### src/rtl/traffic_phase_ctrl.sv
// traffic_phase_ctrl
// Two-road intersection light sequencer. Main road rests in green until a
// latched side-road request arrives and the minimum main-green time has
// passed. It then runs main yellow, all-red clearance, side green, side yellow
// and all-red clearance, and returns to main green. Phase timers advance only
// on the external tick strobe. Lamps and phase are registered and change on
// the same edge as the state.
//
// Build option: define FLASH_MODE_EN to add the `flash` input and the FLASH
// state (code 7). In FLASH, main yellow and side red blink together on each
// tick. Without the macro, code 7 is illegal and recovers to INIT.
module traffic_phase_ctrl #(
    parameter int MAIN_GREEN_T  = 8,
    parameter int MAIN_YELLOW_T = 3,
    parameter int SIDE_GREEN_T  = 5,
    parameter int SIDE_YELLOW_T = 3,
    parameter int ALL_RED_T     = 2,
    parameter int CNT_W         = 8
) (
    input  logic       clk,
    input  logic       rst,
    input  logic       tick,
    input  logic       side_req,
`ifdef FLASH_MODE_EN
    input  logic       flash,
`endif
    output logic       main_r,
    output logic       main_y,
    output logic       main_g,
    output logic       side_r,
    output logic       side_y,
    output logic       side_g,
    output logic [2:0] phase,
    output logic       req_pending
);

    typedef enum logic [2:0] {
        ST_INIT   = 3'd0,
        ST_MAIN_G = 3'd1,
        ST_MAIN_Y = 3'd2,
        ST_CLR_MS = 3'd3,
        ST_SIDE_G = 3'd4,
        ST_SIDE_Y = 3'd5,
        ST_CLR_SM = 3'd6,
        ST_FLASH  = 3'd7
    } state_t;

    // Last counter value of each timed phase. The phase expires on the tick
    // seen at this value, so it lasts exactly T ticks.
    localparam logic [CNT_W-1:0] MG_LAST = CNT_W'(MAIN_GREEN_T - 1);
    localparam logic [CNT_W-1:0] MY_LAST = CNT_W'(MAIN_YELLOW_T - 1);
    localparam logic [CNT_W-1:0] SG_LAST = CNT_W'(SIDE_GREEN_T - 1);
    localparam logic [CNT_W-1:0] SY_LAST = CNT_W'(SIDE_YELLOW_T - 1);
    localparam logic [CNT_W-1:0] AR_LAST = CNT_W'(ALL_RED_T - 1);

    // Lamp vector order: {main_r, main_y, main_g, side_r, side_y, side_g}
    localparam logic [5:0] LAMPS_ALL_RED = 6'b100_100;

    state_t           state;
    state_t           state_nxt;
    logic [CNT_W-1:0] cnt;
    logic             blink;
    logic             blink_nxt;
    logic             flash_on;

`ifdef FLASH_MODE_EN
    assign flash_on = flash;
`else
    assign flash_on = 1'b0;
`endif

    // Next-state rule. A forced FLASH overrides everything. FLASH itself, and
    // any code outside the legal set, falls through to INIT.
    function automatic state_t next_state(input state_t s, input logic [CNT_W-1:0] c,
                                          input logic t, input logic req, input logic fl);
        state_t n;
        n = s;
        case (s)
            ST_INIT:   if (t && c == AR_LAST)        n = ST_MAIN_G;
            ST_MAIN_G: if (t && c == MG_LAST && req) n = ST_MAIN_Y;
            ST_MAIN_Y: if (t && c == MY_LAST)        n = ST_CLR_MS;
            ST_CLR_MS: if (t && c == AR_LAST)        n = ST_SIDE_G;
            ST_SIDE_G: if (t && c == SG_LAST)        n = ST_SIDE_Y;
            ST_SIDE_Y: if (t && c == SY_LAST)        n = ST_CLR_SM;
            ST_CLR_SM: if (t && c == AR_LAST)        n = ST_MAIN_G;
            default:                                 n = ST_INIT;
        endcase
        if (fl) n = ST_FLASH;
        return n;
    endfunction

    // Lamp decode for a given state. Outside FLASH, exactly one lamp per road
    // is lit.
    function automatic logic [5:0] decode(input state_t s, input logic b);
        case (s)
            ST_MAIN_G: decode = 6'b001_100;
            ST_MAIN_Y: decode = 6'b010_100;
            ST_SIDE_G: decode = 6'b100_001;
            ST_SIDE_Y: decode = 6'b100_010;
            ST_FLASH:  decode = {1'b0, b, 1'b0, b, 2'b00};
            default:   decode = LAMPS_ALL_RED;
        endcase
    endfunction

    // NOTE: next-state and next-blink are pure combinational expressions, so the
    // sequential block below contains only non-blocking register updates.
    assign state_nxt = next_state(state, cnt, tick, req_pending, flash_on);
    assign blink_nxt = (state_nxt == ST_FLASH && state != ST_FLASH) ? 1'b1 :
                       (state == ST_FLASH && tick)                  ? ~blink : blink;

    assign phase = state;

    // State, phase timer, request latch and registered lamp outputs.
    always_ff @(posedge clk) begin
        if (rst) begin
            state       <= ST_INIT;
            cnt         <= '0;
            req_pending <= 1'b0;
            blink       <= 1'b0;
            {main_r, main_y, main_g, side_r, side_y, side_g} <= LAMPS_ALL_RED;
        end else begin
            state <= state_nxt;
            blink <= blink_nxt;
            {main_r, main_y, main_g, side_r, side_y, side_g} <= decode(state_nxt, blink_nxt);

            // The timer restarts on every state change. In main green it
            // saturates at its last value while waiting for a request.
            if (state_nxt != state)
                cnt <= '0;
            else if (tick && !(state == ST_MAIN_G && cnt == MG_LAST))
                cnt <= cnt + 1'b1;

            // Serving the request (entering side green) beats a new request
            // arriving on the same edge.
            if (state_nxt == ST_SIDE_G && state != ST_SIDE_G)
                req_pending <= 1'b0;
            else if (side_req)
                req_pending <= 1'b1;
        end
    end

endmodule

### config.mk
export PLATFORM = asap7
export DESIGN_NAME = traffic_phase_ctrl
export DESIGN_NICKNAME = d
export VERILOG_FILES = /design/src/rtl/traffic_phase_ctrl.sv
export SDC_FILE = /design/constraint.sdc
export NUM_CORES = 1
export LEC_CHECK = 0
export BUFFER_PORTS_ARGS = -buffer_cell BUFx2_ASAP7_75t_R
export CORE_ASPECT_RATIO = 1.2
export CORE_MARGIN = 0.5
export CORE_UTILIZATION = 55
export CORNER = WC
export DETAILED_ROUTE_END_ITERATION = 6
export PLACE_DENSITY = 0.83
export SLEW_MARGIN = 25
export SYNTH_ARGS = -nofsm -noshare
export SYNTH_HDL_FRONTEND = slang
export SYNTH_SLANG_ARGS = --single-unit
### constraint.sdc
# times in ps, capacitances in fF
create_clock -name clk -period 690 [get_ports clk]
set_input_delay 103.5 -clock clk [delete_from_list [all_inputs] [get_ports clk]]
set_output_delay 103.5 -clock clk [all_outputs]
set_load 5 [all_outputs]
==> impl_results.md, run 1 <==
- Outcome: finished, final reports clean
- Via Count: 1,097
- Final Max Tran Viols: 0
- M4 WL: 25 um
- Mapped Cells: 126
- H-Tree Depth: 1
- Hold path cells: 2
- Core area: 27.25 um^2
- Yosys cell types: 24
- Num CTS Buffers: 3
- Final Non-Filler Cells: 177
- Area leader, netlist: DFFHQNx1
- FF/Latch Area: 5.249 um^2
- Post-route DRC: 0
- Clk_skew: 6.104 ps
- Initial Utilization: 58.11%
- Cell row count: 21
- Ys async rst share: 0%
- Layout filler cell count: 144
- Headroom to the max-slew limit: 51.57%
- Clock buffer depth: 2
- Reg-to-reg setup timing slack: 203 ps
- Antenna diode count: 0
- Gp weighted congestion: 0.4766
- Synth top area cells: DFFHQNx1, AND2x2, AND4x1
- Sum Neg Setup Slack: 0 ps
- Vias in the first global route: 1,027
- Register area share after synthesis: 33.15%
- Worst endpoint required time: 737 ps
- Drt wl/cell: 1.537 um
- Max-cap violations: 0
- Critical Path Fanout Max: 14
- Largest net degree at the start of global routing: 15
- Proportion of netlist area held by the largest area contributor: 33.15%
- Share of cells above drive strength 1: 40.00%
- Worst IR Drop VDD: 1675 uV
- Top cells by count, synth: DFFHQNx1, AND2x2, INVx1
- Hpwl dp: 208.5 um
- GR Overflow Total: 0
- Total global-route track usage: 8.539%
- M4 GRT Util: 2.211%
- Worst skew pair latency: 68 ps
- Post-Syn Nets: 130
- Ys flop type: DFFHQNx1
- Cts hold-fix bufs: 0
- Die Height: 6.878 um
- F_max: 2053 MHz
- RR Startpoint: phase[0]
- Critical path arrival: 534 ps
- Pre-antenna DRT Iters: 2
- WL M3: 150 um
- # nets final: 140
- CTS tree: built
- Post-DP Area: 17.13 um^2
- Crit path launch type: flop
- Count leader, synth: DFFHQNx1
- Reg2reg end: cnt[0]
- Min Tclk post-route: 487.2 ps
- Post-Route WL: 272 um
- Input/output buffers: 13
- Post-Syn Area: 15.83 um^2
- Antenna Nets Post-Route: 0
- Cell area power density: 2927 mW/mm^2
- Die footprint: 40.57 um^2
- # setup viols final: 0
- Final worst path period share: 70.61%
- Root Buffer: BUFx2
- M2 usage: 16.57%
- Placed cells: 173
- Worst-Margin Slew: 155.0 ps
- CTS Sinks: 18
- Hold path endpoint: phase[2]
- Synth Register Bits: 18
- Io pins: 14
- Drt via density: 6.198
- Syn_area_per_cell: 0.1257 um^2
- Grt peak-use layer: M3
- Worst Setup Path Type: reg -> reg
- Fin. Hold Viols: 0
- Yosys warnings: 1
- Multi-input gate area: 9.054 um^2
- Setup Buffers After CTS: 0
- First-pass GRT wire length: 438 um
- Post-CTS sizing: 0
- Final instance area: 17.47 um^2
- FF-to-FF path depth: 6
- DR iter-0 viols: 53
- DRT M2 WL: 89 um
- Unrepaired setup endpoints after global routing: false
- Clk pin slew, worst setup/hold paths: 50 ps
- Worst hold-check path type: in -> reg
- Worst hold start: rst
- GR Util M3: 19.63%
- P&R area growth vs syn: 10.31%
- Pleak: 0.2346 uW
- Critical Path End Type: flop
- Die Wd: 5.898 um
-- layout by cell type, fill, tap and decap left out, types with 4 or more instances in the layout --
master / Yosys / final
AND2x2: 15 / 15
AND3x1: 7 / 7
AND4x1: 10 / 10
AO21x1: 8 / 8
BUFx2: 4 / 16
DFFHQNx1: 18 / 18
INVx1: 15 / 15
NAND2x1: 4 / 4
NOR2x1: 5 / 5
OA211x2: 6 / 6
OR2x2: 5 / 5
OR3x1: 6 / 6
-- report_power, final --
| part | switching [uW] | internal (uW) |
|---|---|---|
| clock | 7.64 | 5.55 |
| combinational | 6.10 | 4.48 |
| sequential | 1.41 | 25.7 |
| total | 15.2 | 35.7 |
-- layer usage --
layer	vias to the layer above	part of all wire, %
M5	0	2.2
M2	560	33
M6	0	0
M1	449	-
M4	14	9.2
M7	-	0
M3	74	55
-- per-stage QoR --
step | setup slack, ps | hold WS (ps) | total power [uW] | util, %
after floorplan | 209.5 | 103.2 | 37.70 | -
after global placement | 216.2 | 118.1 | 38.80 | 62.87
after detailed placement | 212.8 | 118.5 | 38.99 | 62.87
after CTS | 206.2 | 57.86 | 51.15 | 64.10
after global routing | 190.4 | 55.42 | 52.59 | 64.10
final | 202.8 | 56.86 | 51.13 | 64.10
-- state kept, by name, indices dropped and copies added (netlist names) --
signal       count
side_g           1
cnt              8
side_y           1
main_r           1
phase            3
main_y           1
side_r           1
req_pending      1
main_g           1
-- critical path, stage by stage (launching register included) --
cell,delay (ps)
DFFHQNx1,144
INVx1,74
AND4x1,87
AO21x1,44
XNOR2x2,41
AND4x1,46
AO21x1,27
-- final cells by class --
cell class / instances / area share (%)
inverters: 15 / 3.756
flip-flops and latches: 18 / 30.05
repair buffers: 13 / 5.426
clock buffers: 4 / 1.920
multi-input cells: 85 / 51.84
well taps: 42 / 7.012
-- kinds of logic after synthesis --
kind of cell / Yosys count / share of synthesized area [%]
simple gates: 60 / 39.13
buf+inv: 23 / 9.669
compound gates: 21 / 14.00
flops: 18 / 33.15
xor+xnor: 4 / 4.052
-- worst max-delay path by stage --
stage	start	end	slack, ps
3_3_place_gp	phase[0]	cnt[0]	216
3_5_place_dp	phase[0]	cnt[0]	213
5_1_grt	phase[0]	cnt[1]	190
6_report	phase[0]	cnt[0]	203
4_1_cts	phase[0]	cnt[0]	206
2_1_floorplan	cnt[4]	cnt[5]	209
Note: power is estimated with default switching activity, not from simulation.
==> run 2, diff against run 1 <==
Clock period 690 ps to 483 ps, I/O delays scaled along.
==> run 2 against run 1 <==
  * Final cell count increased by 2.8%
  * Total power increased by 42%
  * Design area increased by 2.1%
  * Critical path type unchanged
  * Critical endpoint is now main_y
  * Largest cell class unchanged
  * Highest routed layer unchanged
==> impl_results.md, run 2 (synthesized netlist as in run 1, its figures left out) <==
- Leading cell types in the layout, fill and taps excluded: BUFx2, DFFHQNx1, INVx1, AND2x2, AND4x1
- Unrepaired setup endpoints after global routing: false
- Outcome: finished, final reports clean
- Antenna diode count: 0
- Root Buffer: BUFx2
- Max-cap violations: 0
- P&R area growth vs syn: 12.61%
- Die Wd: 5.898 um
- Worst endpoint required time: 536 ps
- GR Overflow Total: 0
- DP Worst Slack: 12.71 ps
- Worst hold-check path type: in -> reg
- Antenna Nets Post-Route: 0
- Cell row count: 21
- Reg-to-reg setup timing slack: 13 ps
- Drt via density: 6.165
- Worst-Margin Slew: 93.91 ps
- F_max: 2127 MHz
- Clock buffer depth: 2
- Input/output buffers: 13
- Worst skew pair latency: 67 ps
- Setup Buffers After CTS: 0
- Critical Path End Type: flop
- Crit path max-delay family: simple AND/OR/NAND/NOR gates
- CTS tree: built
- Worst path slowest cell: DFFHQNx1
- Initial Utilization: 58.11%
- Buf+Inv Stages, Crit Path: 0
- Fin. Hold Viols: 0
- Clk pin slew, worst setup/hold paths: 48 ps
- Post-CTS sizing: 0
- Die footprint: 40.57 um^2
- Commonest non-fill, non-tap cell in the layout: BUFx2
- Max reg flops: 8
- Pre-antenna DRT Iters: 2
- Num CTS Buffers: 3
- Final Max Tran Viols: 0
- Share of cells above drive strength 1: 42.14%
- Clk_skew: 6.237 ps
- Core area: 27.25 um^2
- Final worst path period share: 97.36%
- H-Tree Depth: 1
- First-pass GRT wire length: 453 um
- Worst Setup Path Type: reg -> reg
- Hpwl dp: 204.8 um
- Headroom to the max-slew limit: 70.65%
- Die Height: 6.878 um
- Post-Route WL: 254 um
- DR iter-0 viols: 19
- Sum Neg Setup Slack: 0 ps
- # nets final: 145
- # setup viols final: 0
- CP cell instances: AND5x2 -> AND5x2 -> OR2x2 -> AND4x2 -> AND3x1 -> AND2x2
- Cts hold-fix bufs: 0
- Gp weighted congestion: 0.4824
- Pleak: 0.2421 uW
- Vias in the first global route: 1,107
- CP peak stage delay: 99 ps
- Crit path launch type: flop
- Most frequent CP cell: AND5x2
- CTS Sinks: 18
- Min Tclk post-route: 470.2 ps
- Largest Register: cnt
- Via Count: 1,122
- Post-route DRC: 0
- Cell area power density: 4083 mW/mm^2
- Io pins: 14
- Total global-route track usage: 8.534%
- Largest net degree at the start of global routing: 14
- Worst IR Drop VDD: 2184 uV
- Post-route setup slack: 12.77 ps
- Drt wl/cell: 1.396 um
- Critical Path Fanout Max: 6
- Critical path arrival: 523 ps
[run 2: cell count changes in the layout (fill, tap and decap cells not counted), sizes merged]
| cell | before | now |
|---|---|---|
| BUF | 17 | 22 |
[run 2: final cells by class]
class                      instances  area, um^2
fill                             135       9.419
sequential                        18       5.249
tap                               42       1.225
multi-input combinational         85       9.054
clock buffer                       4      0.3353
inverter                          15      0.6561
timing repair buffer              18       1.312
[run 2: layer usage]
metal  global-route usage (%)  routed length, um  part of all wire, %  up-vias
M5                      2.477                  6                  2.4        0
M7                          0                  0                    0        -
M6                          0                  0                    0        0
M2                      18.38                 95                   37      589
M3                      18.24                130                   51       59
M4                      2.316                 23                  9.1       15
M1                          -                  -                    -      459
[run 2: final timing paths]
path / from / endpoint / cells after the start
setup / recovery: cnt[6] / main_y / 6
setup reg to reg: cnt[6] / main_y / 6
hold reg to reg: req_pending / req_pending / 2
hold / removal: rst / phase[2] / 2
[run 2: report_power, final]
group          internal, uW  switching (uW)  total [uW]
clock network          7.93            10.8        18.7
registers              36.7            1.27        38.0
logic                  6.55            9.32        16.1
[run 2: through the flow]
step	power [uW]	cells	utilization, %	area (um^2)	hold WS (ps)
6_report	72.81	182	65.44	17.83	29.56
5_1_grt	74.56	182	65.44	17.83	29.25
4_1_cts	73.04	182	65.44	17.83	28.41
3_5_place_dp	55.55	178	64.21	17.50	108.4
3_3_place_gp	55.48	178	64.21	17.50	108.6
2_1_floorplan	53.76	126	-	15.83	72.12
==> run 3, diff against run 2 <==
--- a/config.mk
+++ b/config.mk
@@ -13,2 +13,3 @@
 export DETAILED_ROUTE_END_ITERATION = 6
+export GPL_TIMING_DRIVEN = 0
 export PLACE_DENSITY = 0.83
==> constraint.sdc (replaced) <==
# times in ps, capacitances in fF
create_clock -name clk -period 483 [get_ports clk]
set_input_delay 0 -clock clk [delete_from_list [all_inputs] [get_ports clk]]
set_output_delay 0 -clock clk [all_outputs]
set_load 5 [all_outputs]
==> run 3 against run 2 <==
  * Routed wire length is 12% higher
  * Fmax fell by 1.6%
  * Die area unchanged
  * Clock power hardly changed
  * Global-route usage is 0.27 points higher
  * Worst hold slack lost 26 ps
  * Design area is 9.5% higher
  * Critical endpoint is now cnt[7]
  * Largest power group unchanged
==> impl_results.md, run 3 (synthesized netlist as in run 1, its figures left out) <==
- Outcome: finished, final reports clean
- CTS tree: built
- Pleak: 0.2902 uW
- Post-route DRC: 0
- Total global-route track usage: 8.804%
- Cell row count: 21
- Die Wd: 5.898 um
- # setup viols final: 0
- Clk pin slew, worst setup/hold paths: 50 ps
- Critical Path End Type: flop
- Pre-antenna DRT Iters: 2
- Worst-Margin Slew: 90.97 ps
- CTS Sinks: 18
- Final worst path period share: 98.94%
- Post-CTS sizing: 0
- DR iter-0 viols: 19
- Largest net degree at the start of global routing: 11
- Worst IR Drop VDD: 1883 uV
- Drt wl/cell: 1.413 um
- Antenna Nets Post-Route: 0
- Min Tclk post-route: 477.9 ps
- Hpwl dp: 205.4 um
- Die footprint: 40.57 um^2
- Max reg flops: 8
- Worst endpoint required time: 551 ps
- Clk_skew: 6.826 ps
- First-pass GRT wire length: 471 um
- Num CTS Buffers: 3
- Crit path launch type: flop
- Vias in the first global route: 1,126
- Critical Path Fanout Max: 10
- Worst skew pair latency: 67 ps
- F_max: 2093 MHz
- Input/output buffers: 13
- Critical path arrival: 546 ps
- Gp weighted congestion: 0.4880
- GR Overflow Total: 0
- Placed cells: 181
- Io pins: 14
- Worst Setup Path Type: reg -> reg
- Core area: 27.25 um^2
- Share of cells above drive strength 1: 49.06%
- Post-Route WL: 284 um
- Final Max Tran Viols: 0
- Fin. Hold Viols: 0
- Hold path cells: 3
- Leading cell types in the layout, fill and taps excluded: BUFx2, DFFHQNx1, INVx1, AND2x2, AND4x1
- Drt via density: 6.114
- H-Tree Depth: 1
- FF-to-FF path depth: 8
- Clock buffer depth: 2
- Antenna diode count: 0
- Die Height: 6.878 um
- Commonest non-fill, non-tap cell in the layout: BUFx2
- # nets final: 164
- Final Non-Filler Cells: 201
- Post-DP Area: 18.01 um^2
- Final instance area: 19.52 um^2
- Headroom to the max-slew limit: 71.57%
- Initial Utilization: 58.11%
- P&R area growth vs syn: 23.30%
- Root Buffer: BUFx2
- Cell area power density: 3881 mW/mm^2
- Via Count: 1,229
- Layout filler cell count: 141
- Largest Register: cnt
- Worst hold-check path type: in -> reg
- Max-cap violations: 0
## run 3: cell types whose count changed in the layout (fill, tap and decap cells not counted), sizes merged
cell and delta:
BUF +19
## run 3: layout make-up
cell class	count	area [um^2]	share of cell area, %
buffer	8	0.8748	4.481
tap	42	1.225	6.273
timing repair buffer	29	2.129	10.90
clock buffer	4	0.3353	1.718
inverter	15	0.6561	3.361
multi-input combinational	85	9.054	46.38
sequential	18	5.249	26.89
## run 3: power breakdown
group	switching (uW)	internal [uW]	total [uW]
Clock	10.6	7.93	18.5
Combinational	10.3	8.82	19.4
Sequential	1.09	36.7	37.9
Total	22.0	53.5	75.8
## run 3: path summary, 6_finish.rpt
kind / from / slack (ps) / end
worst max-delay path: cnt[3] / 5 / cnt[7]
worst min-delay path: side_req / 3 / req_pending
worst max register to register: cnt[3] / 5 / cnt[7]
worst min register to register: req_pending / 148 / req_pending
## run 3: worst max-delay path, stage by stage (launching register included)
cell      delay, ps
DFFHQNx1         94
AND5x2           72
AND5x2           73
OR3x1            33
AND4x2           64
NAND2x2          22
BUFx6f           37
OA211x2          53
BUFx6f           28
## run 3: metrics by stage
step / hold slack (ps) / setup slack, ps / util (%) / TNS, ps / total power, uW
detailed placement: 37.35 / -25.79 / 66.08 / -77.86 / 56.80
global placement: 36.92 / -20.58 / 66.08 / -61.35 / 56.54
CTS: 3.808 / 1.298 / 69.77 / 0 / 74.96
finish: 3.166 / 5.107 / 71.64 / 0 / 75.76
floorplan: -0.3319 / 2.466 / - / 0 / 53.76
global route: 0.5605 / -6.447 / 71.64 / -11.96 / 77.74
## run 3: routing by layer
metal | wire length [um] | vias up | track usage, % | share of wire, %
M6 | 0 | 0 | 0 | 0
M5 | 6 | 0 | 2.064 | 2.1
M7 | 0 | - | 0 | 0
M2 | 101 | 647 | 19.34 | 36
M3 | 155 | 73 | 19.48 | 55
M1 | - | 497 | - | -
M4 | 20 | 12 | 1.579 | 7.0
## run 3: what timing repair did
item / in CTS / in global routing
setup buffers: 7 / 7
setup endpoints to repair: 5 / 6
pin swaps: 1 / 3
hold buffers: 2 / 0
hold endpoints to repair: 4 / 0
